===== src/rtl/fb_arb_pkg.sv =====
// Shared types for the framebuffer write arbiter: FSM state and pixel word.
package fb_arb_pkg;

  typedef enum logic {ST_CLEAR, ST_ARB} fb_arb_state_t;

  typedef logic [23:0] pixel_t;

endpackage


===== src/rtl/fb_write_arbiter_rr.sv =====
// Combinational round-robin picker: first asserted request at or after ptr_i,
// wrapping modulo N. Returns both a one-hot grant and its index.
module rr_arbiter #(
  parameter int N  = 3,
  parameter int IW = $clog2(N)
) (
  input  logic [N-1:0]  req_i,
  input  logic [IW-1:0] ptr_i,
  output logic [N-1:0]  gnt_o,
  output logic [IW-1:0] gnt_idx_o,
  output logic          any_o
);

  int idx;

  always_comb begin
    gnt_o     = '0;
    gnt_idx_o = '0;
    any_o     = 1'b0;
    idx       = 0;
    // Scan from the farthest offset down so the nearest valid offset wins.
    for (int i = N - 1; i >= 0; i--) begin
      idx = int'(ptr_i) + i;
      if (idx >= N) idx = idx - N;
      if (req_i[IW'(idx)]) begin
        any_o     = 1'b1;
        gnt_idx_o = IW'(idx);
      end
    end
    if (any_o) gnt_o[gnt_idx_o] = 1'b1;
  end

endmodule


===== src/rtl/fb_write_arbiter.sv =====
// Shares the framebuffer write port among NREQ producers (round-robin) and
// owns a clear engine that floods the whole framebuffer with one colour.
module fb_write_arbiter
  import fb_arb_pkg::*;
#(
  parameter int     NREQ         = 3,
  parameter int     FB_PIXELS    = 921600,
  parameter int     FB_ADDR_BITS = 20,
  parameter int     AUTO_CLEAR   = 1,
  parameter pixel_t CLEAR_COLOR  = 24'h0
) (
  input  logic                         clk_i,
  input  logic                         rst_n_i,
  input  logic [NREQ-1:0]              req_valid_i,
  output logic [NREQ-1:0]              req_ready_o,
  input  logic [NREQ*FB_ADDR_BITS-1:0] req_addr_i,
  input  logic [NREQ*24-1:0]           req_data_i,
  input  logic                         clear_start_i,
  input  logic [23:0]                  clear_color_i,
  output logic                         busy_o,
  output logic                         clear_done_o,
  output logic                         addr_err_o,
  output logic [FB_ADDR_BITS-1:0]      pxl_addr_o,
  output logic [23:0]                  pxl_data_o,
  output logic                         pxl_en_o
);

  localparam int IW = $clog2(NREQ);
  localparam logic [FB_ADDR_BITS-1:0] LAST_ADDR = FB_ADDR_BITS'(FB_PIXELS - 1);
  localparam logic [FB_ADDR_BITS:0]   PIX_LIMIT = (FB_ADDR_BITS + 1)'(FB_PIXELS);
  localparam fb_arb_state_t RST_STATE = (AUTO_CLEAR != 0) ? ST_CLEAR : ST_ARB;

  logic [FB_ADDR_BITS-1:0] addr_arr [NREQ];
  pixel_t                  data_arr [NREQ];

  for (genvar gi = 0; gi < NREQ; gi++) begin : g_unpack
    assign addr_arr[gi] = req_addr_i[gi*FB_ADDR_BITS +: FB_ADDR_BITS];
    assign data_arr[gi] = req_data_i[gi*24 +: 24];
  end

  fb_arb_state_t           state_q, state_d;
  logic [IW-1:0]           ptr_q, ptr_d;
  logic [FB_ADDR_BITS-1:0] cnt_q, cnt_d;
  pixel_t                  color_q, color_d;
  logic                    pxl_en_q, pxl_en_d;
  logic [FB_ADDR_BITS-1:0] pxl_addr_q, pxl_addr_d;
  pixel_t                  pxl_data_q, pxl_data_d;
  logic                    done_q, done_d;
  logic                    err_q, err_d;

  logic [NREQ-1:0]         gnt;
  logic [IW-1:0]           gnt_idx;
  logic                    gnt_any;
  logic                    arb_open;
  logic [FB_ADDR_BITS-1:0] sel_addr;
  pixel_t                  sel_data;

  rr_arbiter #(.N(NREQ), .IW(IW)) u_rr (
    .req_i     (req_valid_i),
    .ptr_i     (ptr_q),
    .gnt_o     (gnt),
    .gnt_idx_o (gnt_idx),
    .any_o     (gnt_any)
  );

  // A pending clear command steals the cycle from every requester.
  assign arb_open    = (state_q == ST_ARB) && !clear_start_i;
  assign req_ready_o = arb_open ? gnt : '0;
  assign sel_addr    = addr_arr[gnt_idx];
  assign sel_data    = data_arr[gnt_idx];

  always_comb begin
    state_d    = state_q;
    ptr_d      = ptr_q;
    cnt_d      = cnt_q;
    color_d    = color_q;
    pxl_en_d   = 1'b0;
    pxl_addr_d = pxl_addr_q;
    pxl_data_d = pxl_data_q;
    done_d     = 1'b0;
    err_d      = 1'b0;
    case (state_q)
      ST_CLEAR: begin
        pxl_en_d   = 1'b1;
        pxl_addr_d = cnt_q;
        pxl_data_d = color_q;
        if (cnt_q == LAST_ADDR) begin
          cnt_d   = '0;
          state_d = ST_ARB;
          done_d  = 1'b1;
        end else begin
          cnt_d = cnt_q + 1'b1;
        end
      end
      default: begin
        if (clear_start_i) begin
          color_d = clear_color_i;
          state_d = ST_CLEAR;
        end else if (gnt_any) begin
          ptr_d = (gnt_idx == IW'(NREQ - 1)) ? '0 : gnt_idx + 1'b1;
          // Out-of-range writes complete the handshake but never reach memory.
          if ({1'b0, sel_addr} < PIX_LIMIT) begin
            pxl_en_d   = 1'b1;
            pxl_addr_d = sel_addr;
            pxl_data_d = sel_data;
          end else begin
            err_d = 1'b1;
          end
        end
      end
    endcase
  end

  always_ff @(posedge clk_i) begin
    if (!rst_n_i) begin
      state_q    <= RST_STATE;
      ptr_q      <= '0;
      cnt_q      <= '0;
      color_q    <= CLEAR_COLOR;
      pxl_en_q   <= 1'b0;
      pxl_addr_q <= '0;
      pxl_data_q <= '0;
      done_q     <= 1'b0;
      err_q      <= 1'b0;
    end else begin
      state_q    <= state_d;
      ptr_q      <= ptr_d;
      cnt_q      <= cnt_d;
      color_q    <= color_d;
      pxl_en_q   <= pxl_en_d;
      pxl_addr_q <= pxl_addr_d;
      pxl_data_q <= pxl_data_d;
      done_q     <= done_d;
      err_q      <= err_d;
    end
  end

  assign busy_o       = (state_q == ST_CLEAR);
  assign clear_done_o = done_q;
  assign addr_err_o   = err_q;
  assign pxl_en_o     = pxl_en_q;
  assign pxl_addr_o   = pxl_addr_q;
  assign pxl_data_o   = pxl_data_q;

endmodule


===== config.mk =====
export PLATFORM = asap7
export DESIGN_NAME = fb_write_arbiter
export DESIGN_NICKNAME = d
export VERILOG_FILES = /design/src/rtl/fb_arb_pkg.sv /design/src/rtl/fb_write_arbiter_rr.sv /design/src/rtl/fb_write_arbiter.sv
export SDC_FILE = /design/constraint.sdc
export NUM_CORES = 1
export LEC_CHECK = 0
export BUFFER_PORTS_ARGS = -buffer_cell BUFx4_ASAP7_75t_R
export CAP_MARGIN = 20
export CORE_ASPECT_RATIO = 0.75
export CORE_MARGIN = 1
export CORE_UTILIZATION = 55
export CORNER = BC
export CTS_BUF_LIST = BUFx4_ASAP7_75t_R BUFx8_ASAP7_75t_R
export DETAILED_ROUTE_END_ITERATION = 6
export PLACE_DENSITY = 0.85
export SYNTH_ARGS = -nofsm -noshare
export SYNTH_HDL_FRONTEND = slang
export SYNTH_SLANG_ARGS = --single-unit
export TNS_END_PERCENT = 1

===== constraint.sdc =====
# times in ps, capacitances in fF
create_clock -name clk_i -period 350 [get_ports clk_i]
set_clock_uncertainty 5 [all_clocks]
set_input_delay 70 -clock clk_i [delete_from_list [all_inputs] [get_ports clk_i]]
set_output_delay 70 -clock clk_i [all_outputs]
set_load 2 [all_outputs]

===== asap7_excerpts/config.mk =====
# Some lines of asap7/config.mk
# A value set with ?= is a default, which the design's own settings replace.
export DONT_USE_CELLS          = *x1p*_ASAP7* *xp*_ASAP7*
export DONT_USE_CELLS          += SDF* ICG*
export PLACE_DENSITY ?= 0.60
export MIN_ROUTING_LAYER       ?= M2
export MIN_CLK_ROUTING_LAYER   ?= M4
export MAX_ROUTING_LAYER       ?= M7

===== asap7_excerpts/tech.lef =====
# Some lines of asap7/lef/asap7_tech_1x_201209.lef
LAYER M2
  TYPE ROUTING ;
  DIRECTION HORIZONTAL ;
  WIDTH 0.018 ;
  PITCH 0.045 0.036 ;
END M2
LAYER M3
  TYPE ROUTING ;
  DIRECTION VERTICAL ;
  PITCH 0.036 ;
  WIDTH 0.018 ;
END M3
LAYER M4
  TYPE ROUTING ;
  DIRECTION HORIZONTAL ;
  PITCH 0.048 ;
  WIDTH 0.024 ;
END M4
LAYER M5
  TYPE ROUTING ;
  DIRECTION VERTICAL ;
  PITCH 0.048 ;
  WIDTH 0.024 ;
END M5
LAYER M6
  TYPE ROUTING ;
  DIRECTION HORIZONTAL ;
  PITCH 0.064 ;
  WIDTH 0.032 ;
END M6
LAYER M7
  TYPE ROUTING ;
  DIRECTION VERTICAL ;
  PITCH 0.064 ;
  WIDTH 0.032 ;
  TYPE ROUTING ;
  DIRECTION VERTICAL ;
END M7
# Some lines of asap7/lef/asap7sc7p5t_28_R_1x_220121a.lef
SITE asap7sc7p5t
  CLASS CORE ;
  SIZE 0.054 BY 0.270 ;
END asap7sc7p5t

===== asap7_excerpts/setRC.tcl =====
# Some lines of asap7/setRC.tcl
# Resistance in kohm and capacitance in fF, per um of wire. Final timing uses extracted values instead.
set_layer_rc -layer M2 -resistance 4.62311E-02 -capacitance 1.84542E-01
set_layer_rc -layer M3 -resistance 3.63251E-02 -capacitance 1.53955E-01
set_layer_rc -layer M4 -resistance 2.03083E-02 -capacitance 1.89434E-01
set_layer_rc -layer M5 -resistance 1.93005E-02 -capacitance 1.71593E-01
set_layer_rc -layer M6 -resistance 1.18619E-02 -capacitance 1.76146E-01
set_layer_rc -layer M7 -resistance 1.25311E-02 -capacitance 1.47030E-01
set_wire_rc -signal -resistance 3.23151E-02 -capacitance 1.73323E-01
set_wire_rc -clock -resistance 5.13971E-02 -capacitance 1.44549E-01

===== asap7_excerpts/cells.lib =====
/* Parts of the Liberty data used for synthesis and timing (excerpt, values as in the source). It
   holds, for a selection of cell families, the type with the most total area after synthesis. It
   also covers part of the worst setup path after layout. Delay tables are given for some arcs of
   that path. Units and nominal conditions, the same in each file, are given once. Everything else
   is left out. */
/* asap7/lib/NLDM/asap7sc7p5t_AO_RVT_FF_nldm_211120.lib.gz */
library (asap7sc7p5t_AO_RVT_FF_nldm_211120) {
  delay_model : table_lookup;
  capacitive_load_unit (1,ff);
  leakage_power_unit : "1pW";
  time_unit : "1ps";
  voltage_unit : "1V";
  nom_temperature : 0;
  nom_voltage : 0.77;
  operating_conditions (PVT_0P77V_0C) {
    process : 1;
    temperature : 0;
    voltage : 0.77;
  }
  lu_table_template (delay_template_7x7_x1) {
    variable_1 : input_net_transition;
    variable_2 : total_output_net_capacitance;
  }
  cell (AOI211x1_ASAP7_75t_R) {
    area : 0.17496;
    pin (Y) {
      direction : output;
      function : "(!A1 * !B * !C) + (!A2 * !B * !C)";
      max_capacitance : 46.08;
      timing () {
        related_pin : "A1";
        timing_sense : negative_unate;
        timing_type : combinational;
        cell_fall (delay_template_7x7_x1) {
          index_1 ("5, 10, 20, 40, 80, 160, 320");
          index_2 ("0.72, 1.44, 2.88, 5.76, 11.52, 23.04, 46.08");
          values ( \
            "11.1803, 14.1946, 20.0739, 31.6969, 54.7263, 100.663, 192.489", \
            "12.0943, 15.143, 21.05, 32.618, 55.6875, 101.597, 193.419", \
            "13.9119, 17.0942, 22.98, 34.6337, 57.7447, 103.589, 195.404", \
            "16.8629, 20.3469, 26.8467, 38.7082, 61.7836, 107.546, 199.293", \
            "21.2204, 25.4828, 32.6533, 46.1589, 69.9087, 115.82, 207.501", \
            "27.6055, 32.8625, 41.8516, 57.3693, 84.3531, 131.966, 223.835", \
            "36.5639, 43.307, 54.657, 74.0676, 106.169, 160.604, 256.284" \
          );
        }
      }
    }
    pin (A1) {
      direction : input;
      capacitance : 0.91577;
    }
    pin (A2) {
      direction : input;
      capacitance : 0.997;
    }
    pin (B) {
      direction : input;
      capacitance : 0.975073;
    }
    pin (C) {
      direction : input;
      capacitance : 1.05968;
    }
  }
}
/* asap7/lib/NLDM/asap7sc7p5t_INVBUF_RVT_FF_nldm_220122.lib.gz */
library (asap7sc7p5t_INVBUF_RVT_FF_nldm_211120) {
  lu_table_template (delay_template_7x7_x1) {
    variable_1 : input_net_transition;
    variable_2 : total_output_net_capacitance;
  }
  cell (BUFx6f_ASAP7_75t_R) {
    area : 0.1458;
    pin (Y) {
      direction : output;
      function : "A";
      max_capacitance : 184.32;
      timing () {
        related_pin : "A";
        timing_sense : positive_unate;
        timing_type : combinational;
        cell_fall (delay_template_7x7_x1) {
          index_1 ("5, 10, 20, 40, 80, 160, 320");
          index_2 ("2.88, 5.76, 11.52, 23.04, 46.08, 92.16, 184.32");
          values ( \
            "11.6621, 13.293, 16.0337, 20.8956, 30.1405, 48.369, 84.7359", \
            "13.3651, 14.9841, 17.745, 22.5971, 31.841, 50.0699, 86.4332", \
            "16.4406, 18.0847, 20.795, 25.6444, 34.9128, 53.1437, 89.5148", \
            "20.8547, 22.59, 25.426, 30.38, 39.6808, 57.9089, 94.2168", \
            "27.0463, 28.9333, 31.9833, 37.1106, 46.4456, 64.7215, 101.006", \
            "35.7222, 37.8226, 41.1084, 46.4533, 55.8543, 74.0139, 110.301", \
            "48.2373, 50.5824, 54.2681, 60.1279, 69.7688, 87.9994, 124.265" \
          );
        }
      }
    }
    pin (A) {
      direction : input;
      capacitance : 1.33316;
    }
  }
  cell (INVx2_ASAP7_75t_R) {
    area : 0.05832;
    pin (Y) {
      direction : output;
      function : "!A";
      max_capacitance : 92.16;
      timing () {
        related_pin : "A";
        timing_sense : negative_unate;
        timing_type : combinational;
        cell_rise (delay_template_7x7_x1) {
          index_1 ("5, 10, 20, 40, 80, 160, 320");
          index_2 ("1.44, 2.88, 5.76, 11.52, 23.04, 46.08, 92.16");
          values ( \
            "4.89116, 6.83512, 10.7036, 18.2808, 33.4802, 63.7118, 124.294", \
            "6.27745, 8.52927, 12.3304, 19.9639, 35.1223, 65.3697, 125.889", \
            "8.25895, 11.2629, 15.8389, 23.4689, 38.5453, 68.7406, 129.233", \
            "10.978, 14.9511, 21.1601, 30.3434, 45.7047, 75.9444, 136.188", \
            "14.7425, 20.1642, 28.4331, 40.8575, 59.4439, 89.9515, 150.031", \
            "20.3441, 27.3995, 38.5863, 55.3843, 80.322, 117.479, 178.268", \
            "28.7247, 38.2065, 52.6754, 75.2637, 109.333, 159.068, 234.122" \
          );
        }
      }
    }
    pin (A) {
      direction : input;
      capacitance : 1.32045;
    }
  }
}
/* asap7/lib/NLDM/asap7sc7p5t_OA_RVT_FF_nldm_211120.lib.gz */
library (asap7sc7p5t_OA_RVT_FF_nldm_211120) {
  cell (OA211x2_ASAP7_75t_R) {
    area : 0.11664;
    leakage_power () {
      value : 109.87;
    }
    pin (Y) {
      direction : output;
      function : "(A1 * B * C) + (A2 * B * C)";
      max_capacitance : 92.16;
    }
    pin (A1) {
      direction : input;
      capacitance : 0.541166;
    }
    pin (A2) {
      direction : input;
      capacitance : 0.570419;
    }
    pin (B) {
      direction : input;
      capacitance : 0.437017;
    }
    pin (C) {
      direction : input;
      capacitance : 0.447261;
    }
  }
}
/* asap7/lib/NLDM/asap7sc7p5t_SIMPLE_RVT_FF_nldm_211120.lib.gz */
library (asap7sc7p5t_SIMPLE_RVT_FF_nldm_250407) {
  cell (AND2x2_ASAP7_75t_R) {
    area : 0.08748;
    cell_leakage_power : 91.3895;
    leakage_power () {
      value : 91.3895;
    }
    pin (Y) {
      direction : output;
      function : "(A * B)";
      max_capacitance : 92.16;
    }
    pin (A) {
      direction : input;
      capacitance : 0.565527;
    }
    pin (B) {
      direction : input;
      capacitance : 0.577011;
    }
  }
}
/* asap7/lib/NLDM/asap7sc7p5t_SEQ_RVT_FF_nldm_220123.lib */
library (asap7sc7p5t_SEQ_RVT_FF_nldm_220123) {
  cell (DFFHQNx1_ASAP7_75t_R) {
    area : 0.2916;
    leakage_power () {
      value : 150.698;
    }
    pin (QN) {
      direction : output;
      function : "IQN";
      max_capacitance : 46.08;
    }
    pin (CLK) {
      direction : input;
      capacitance : 0.52201;
    }
    pin (D) {
      direction : input;
      capacitance : 0.62135;
    }
    ff (IQN,IQNN) {
      clocked_on : "CLK";
      next_state : "!D";
    }
  }
}

Cells and area after synthesis, for the excerpt's cell types.
Instances and area: DFFHQNx1 (count 94, area of all instances 27.410 um^2); OA211x2 (count 106, area of all instances 12.364 um^2); AND2x2 (count 104, area of all instances 9.098 um^2); AOI211x1 (count 41, area of all instances 7.173 um^2); BUFx6f (count 5, area of all instances 0.729 um^2); types not in the excerpt (29) (count 402, area of all instances 36.406 um^2); total (count 752, area of all instances 93.181 um^2).

Slew, load and delay along the final worst setup path. With extracted wires. A load is pins plus wire; the timer also models wire resistance, so a delay can differ from the table's value at that load.

Path kind: flip-flop to output port. Launch clock arrival: 48.4 ps.

Arc by arc: DFFHQNx1 (timing arc CLK -> QN, edge in and out rise -> fall, wire delay to the input 0.0 ps, input slew 19.6 ps, load 3.06 fF, cell delay 46.1 ps, arrival at the output 94.5 ps); INVx2 (timing arc A -> Y, edge in and out fall -> rise, wire delay to the input 0.4 ps, input slew 26.1 ps, load 10.29 fF, cell delay 22.7 ps, arrival at the output 117.6 ps); AOI211x1 (timing arc A1 -> Y, edge in and out rise -> fall, wire delay to the input 2.1 ps, input slew 38.0 ps, load 4.88 fF, cell delay 34.5 ps, arrival at the output 154.1 ps); BUFx6f (timing arc A -> Y, edge in and out fall -> fall, wire delay to the input 0.3 ps, input slew 55.7 ps, load 32.35 fF, cell delay 29.2 ps, arrival at the output 183.7 ps); OR3x1 (timing arc B -> Y, edge in and out fall -> fall, wire delay to the input 1.4 ps, input slew 34.2 ps, load 1.68 fF, cell delay 28.3 ps, arrival at the output 213.4 ps); NOR2x1 (timing arc B -> Y, edge in and out fall -> rise, wire delay to the input 0.1 ps, input slew 15.0 ps, load 1.47 fF, cell delay 10.7 ps, arrival at the output 224.2 ps); BUFx4 (timing arc A -> Y, edge in and out rise -> rise, wire delay to the input 0.1 ps, input slew 18.1 ps, load 2.77 fF, cell delay 21.8 ps, arrival at the output 246.1 ps).

Arrival time: 246.6 ps. Required time: 275.0 ps. Setup slack: 28.4 ps.

==> load_flow_metrics.sql <==
INSERT INTO impl_metrics (metric_group, metric, value, unit) VALUES
('sta', 'fin_setup_tns', '0', 'ps'),
('clock_network', 'clkSinkCount', '94', ''),
('floorplanning', 'design.portCount', '213', ''),
('sta', 'top_achievable_clock_speed', '3110', 'MHz'),
('pwr', 'vdd.ir_drop.worst', '3.04', 'mV'),
('worst_setup_path', 'worstReg2RegStart', 'ptr_q[1]', ''),
('worst_setup_path', 'cp_data_required_time', '275', 'ps'),
('drt', 'm4_length', '304', 'um'),
('grt', 'grt_start_max_net_pins', '57', ''),
('placement', 'dp.final_hpwl', '1670', 'um'),
('clock_network', 'tritoncts_clock_tree', 'done', ''),
('run', 'timing.max_cap.violations', '0', ''),
('clock_network', 'clock_transition_at_path_regs', '22', 'ps'),
('worst_setup_path', 'timing_worst_setup_path_type', 'reg2out', ''),
('sta', 'report.final.hold_viol_count', '0', ''),
('clock_network', 'clk_root_buffer_cell', 'BUFx4_ASAP7_75t_R', ''),
('layout', 'layout.cells.non_filler', '1017', ''),
('worst_setup_path', 'r2r_slack', '52', 'ps'),
('pwr', 'p_per_area', '7040', 'nW/um^2'),
('worst_hold_path', 'min_from', 'clear_color_i[10]', ''),
('clock_network', 'post_cts_hold_buffer_count', '0', ''),
('sta', 'maxSlewViolCount', '0', ''),
('clock_network', 'h_tree_lvl_count', '3', ''),
('floorplanning', 'core_area', '166', 'sq um'),
('worst_setup_path', 'r2r-end', 'pxl_data_o[6]', ''),
('sta', 'transition_time_at_the_pin_with_the_least_slew_margin', '111', 'ps'),
('drt', 'drt_drc_violations_left', '0', ''),
('drt', 'totalWireLength', '2260', 'um'),
('synth', 'sequential_fraction_of_the_synthesis_area', '0.294', ''),
('layout', 'design_area', '116', 'sq um'),
('worst_setup_path', 'timing.critical_path.fanout_max', '41', ''),
('pwr', 'clock_power_share', '0.286', ''),
('layout', 'finalNetCount', '1092', ''),
('sta', 'final.hold.worst_slack', '38.3', 'ps'),
('worst_setup_path', 'worst_setup_path_endpoint', 'req_ready_o[0]', ''),
('clock_network', 'cts_max_path_buffers', '2', ''),
('worst_setup_path', 'critical_path_capture_point_type', 'output port', ''),
('placement', 'gp_congestion', '0.557', ''),
('clock_network', 'post-cts-setup-buffer-count', '0', ''),
('sta', 'timing.final.crit_share', '0.919', ''),
('pwr', 'switching_share', '0.278', ''),
('run_status', 'outcome', 'finished, final reports clean', ''),
('floorplanning', 'width_of_the_die', '17.0', 'um'),
('synth', 'post_synth.cell_area_avg', '0.124', 'sq um'),
('synth', 'synth-async-reset-ratio', '0', ''),
('grt', 'gr-usage-all-layers', '0.121', ''),
('pwr', 'combPwrFrac', '0.216', ''),
('layout', 'drive_gt1_frac', '0.540', ''),
('worst_setup_path', 'crit_start', 'ptr_q[1]', ''),
('drt', 'routed_wire_length_per_instance', '2.22', 'um'),
('grt', 'final_global_route_overflow_total', '0', ''),
('synth', 'syn_inst', '752', ''),
('worst_setup_path', 'setup.worst_path.start_class', 'flop', ''),
('layout', 'fillCellCount', '900', ''),
('pwr', 'power.leakage', '0.0780', 'uW'),
('drt', 'ratio_of_routed_vias_to_standard_cells', '7.58', ''),
('pwr', 'internal_portion_of_total_power', '589', 'uW'),
('placement', 'port_buffers', '212', ''),
('sta', 'layout_min_cycle_time', '322', 'ps'),
('grt', 'grt_pass1_vias', '7100', ''),
('synth', 'postSynth.topFlopCell', 'DFFHQNx1_ASAP7_75t_R', ''),
('floorplanning', 'fp.dieArea', '226', 'sq um'),
('drt', 'antenna_left', '0', ''),
('floorplanning', 'row_count', '41', ''),
('sta', 'setup-violations-final', '0', ''),
('sta', 'slew-limit-headroom', '0.653', ''),
('pwr', 'total_switching_power', '227', 'uW'),
('synth', 'flip_flop_and_latch_count_after_synthesis', '94', ''),
('synth', 'synth.distinct_cells', '34', ''),
('floorplanning', 'initial_core_util', '0.563', ''),
('layout', 'layout-area-overhead-vs-synth', '24.3', '%');
-- power groups by stage --
stage | Combinational (uW) | Clock (uW) | Sequential [uW]
2_1_floorplan | 98.0 | 0 | 422
3_3_place_gp | 174 | 0 | 422
3_5_place_dp | 175 | 0 | 422
4_1_cts | 176 | 234 | 406
5_1_grt | 182 | 247 | 406
6_report | 176 | 234 | 406
-- synthesized netlist by cell type (7+ instances only) --
master / number / area, sq um
OAI21x1_ASAP7_75t_R: 9 / 1.05
OA211x2_ASAP7_75t_R: 106 / 12.4
DFFHQNx1_ASAP7_75t_R: 94 / 27.4
INVx1_ASAP7_75t_R: 61 / 2.67
AOI211x1_ASAP7_75t_R: 41 / 7.17
OA21x2_ASAP7_75t_R: 10 / 1.02
AOI21x1_ASAP7_75t_R: 39 / 4.55
AO21x1_ASAP7_75t_R: 52 / 4.55
OR3x1_ASAP7_75t_R: 13 / 1.14
NOR2x1_ASAP7_75t_R: 7 / 0.612
AND3x1_ASAP7_75t_R: 17 / 1.49
BUFx2_ASAP7_75t_R: 57 / 4.16
NAND2x1_ASAP7_75t_R: 77 / 6.74
AND2x2_ASAP7_75t_R: 104 / 9.10
-- what timing repair did --
action,in CTS,in global routing
gates resized for setup,0,1
endpoints found under the hold margin,0,0
setup endpoints to repair,0,1
-- routing by layer --
metal / vias up / global-route usage
M1: 3013 / -
M2: 4029 / 0.301
M3: 535 / 0.211
M4: 133 / 0.0457
M5: 2 / 0.0406
M6: 0 / 0
M7: - / 0
-- metrics by stage --
stage	worst slack, ps	power (uW)
6_report	28.4	816
5_1_grt	12.4	835
4_1_cts	6.99	816
3_5_place_dp	13.3	598
3_3_place_gp	14.4	597
2_1_floorplan	40.8	520
-- how the worst min path moves through the flow --
stage                      to  cells after the start  slack, ps
2_1_floorplan   pxl_data_o[0]                      2         41
3_3_place_gp   pxl_data_o[18]                      2         41
3_5_place_dp   pxl_data_o[18]                      2         42
4_1_cts           color_q[10]                      2         37
5_1_grt           color_q[10]                      2         35
6_report          color_q[10]                      2         38
-- cell usage in the layout (no fill, tap or decap), drive strengths merged, types with 5 or more instances in the layout --
cell / netlist / layout
AO211: 6 / 6
OAI21: 9 / 9
OR3: 14 / 14
BUF: 67 / 245
AO32: 5 / 5
OA211: 106 / 106
INV: 61 / 66
XOR2: 6 / 6
AO21: 53 / 53
NAND2: 77 / 77
AOI21: 39 / 39
AND2: 104 / 104
AOI211: 41 / 41
XNOR2: 5 / 5
OA33: 5 / 5
OA21: 10 / 10
DFFHQN: 94 / 94
NOR2: 7 / 7
AND3: 17 / 17
OR2: 5 / 5
-- layout make-up --
cell class              instances  area share
flip-flops and latches         94       0.237
clock inverters                 5     0.00352
multi-input cells             530       0.499
well taps                      82      0.0206
repair buffers                234       0.206
inverters                      61      0.0233
clock buffers                  11      0.0103
-- worst max-delay path, stage by stage (launching register included) --
cell	delay, ps
DFFHQNx1_ASAP7_75t_R	46
INVx2_ASAP7_75t_R	23
AOI211x1_ASAP7_75t_R	34
BUFx6f_ASAP7_75t_R	29
OR3x1_ASAP7_75t_R	28
NOR2x1_ASAP7_75t_R	11
BUFx4_ASAP7_75t_R	22
-- kinds of logic (layout without fill, tap and decap cells) --
group | after synthesis | in the layout | share of synthesized area
compound gates | 284 | 284 | 0.377
xor+xnor | 11 | 11 | 0.0189
buf+inv | 128 | 311 | 0.0857
flops | 94 | 94 | 0.294
simple gates | 235 | 235 | 0.224
-- registers in the layout, summed over array words and instances (netlist names) --
name,count
color_q,24
pxl_en_o,1
pxl_addr_o,20
cnt_q,20
clear_done_o,1
ptr_q,2
state_q,1
addr_err_o,1
pxl_data_o,24
No activity file was read; power rests on OpenSTA's default activity.
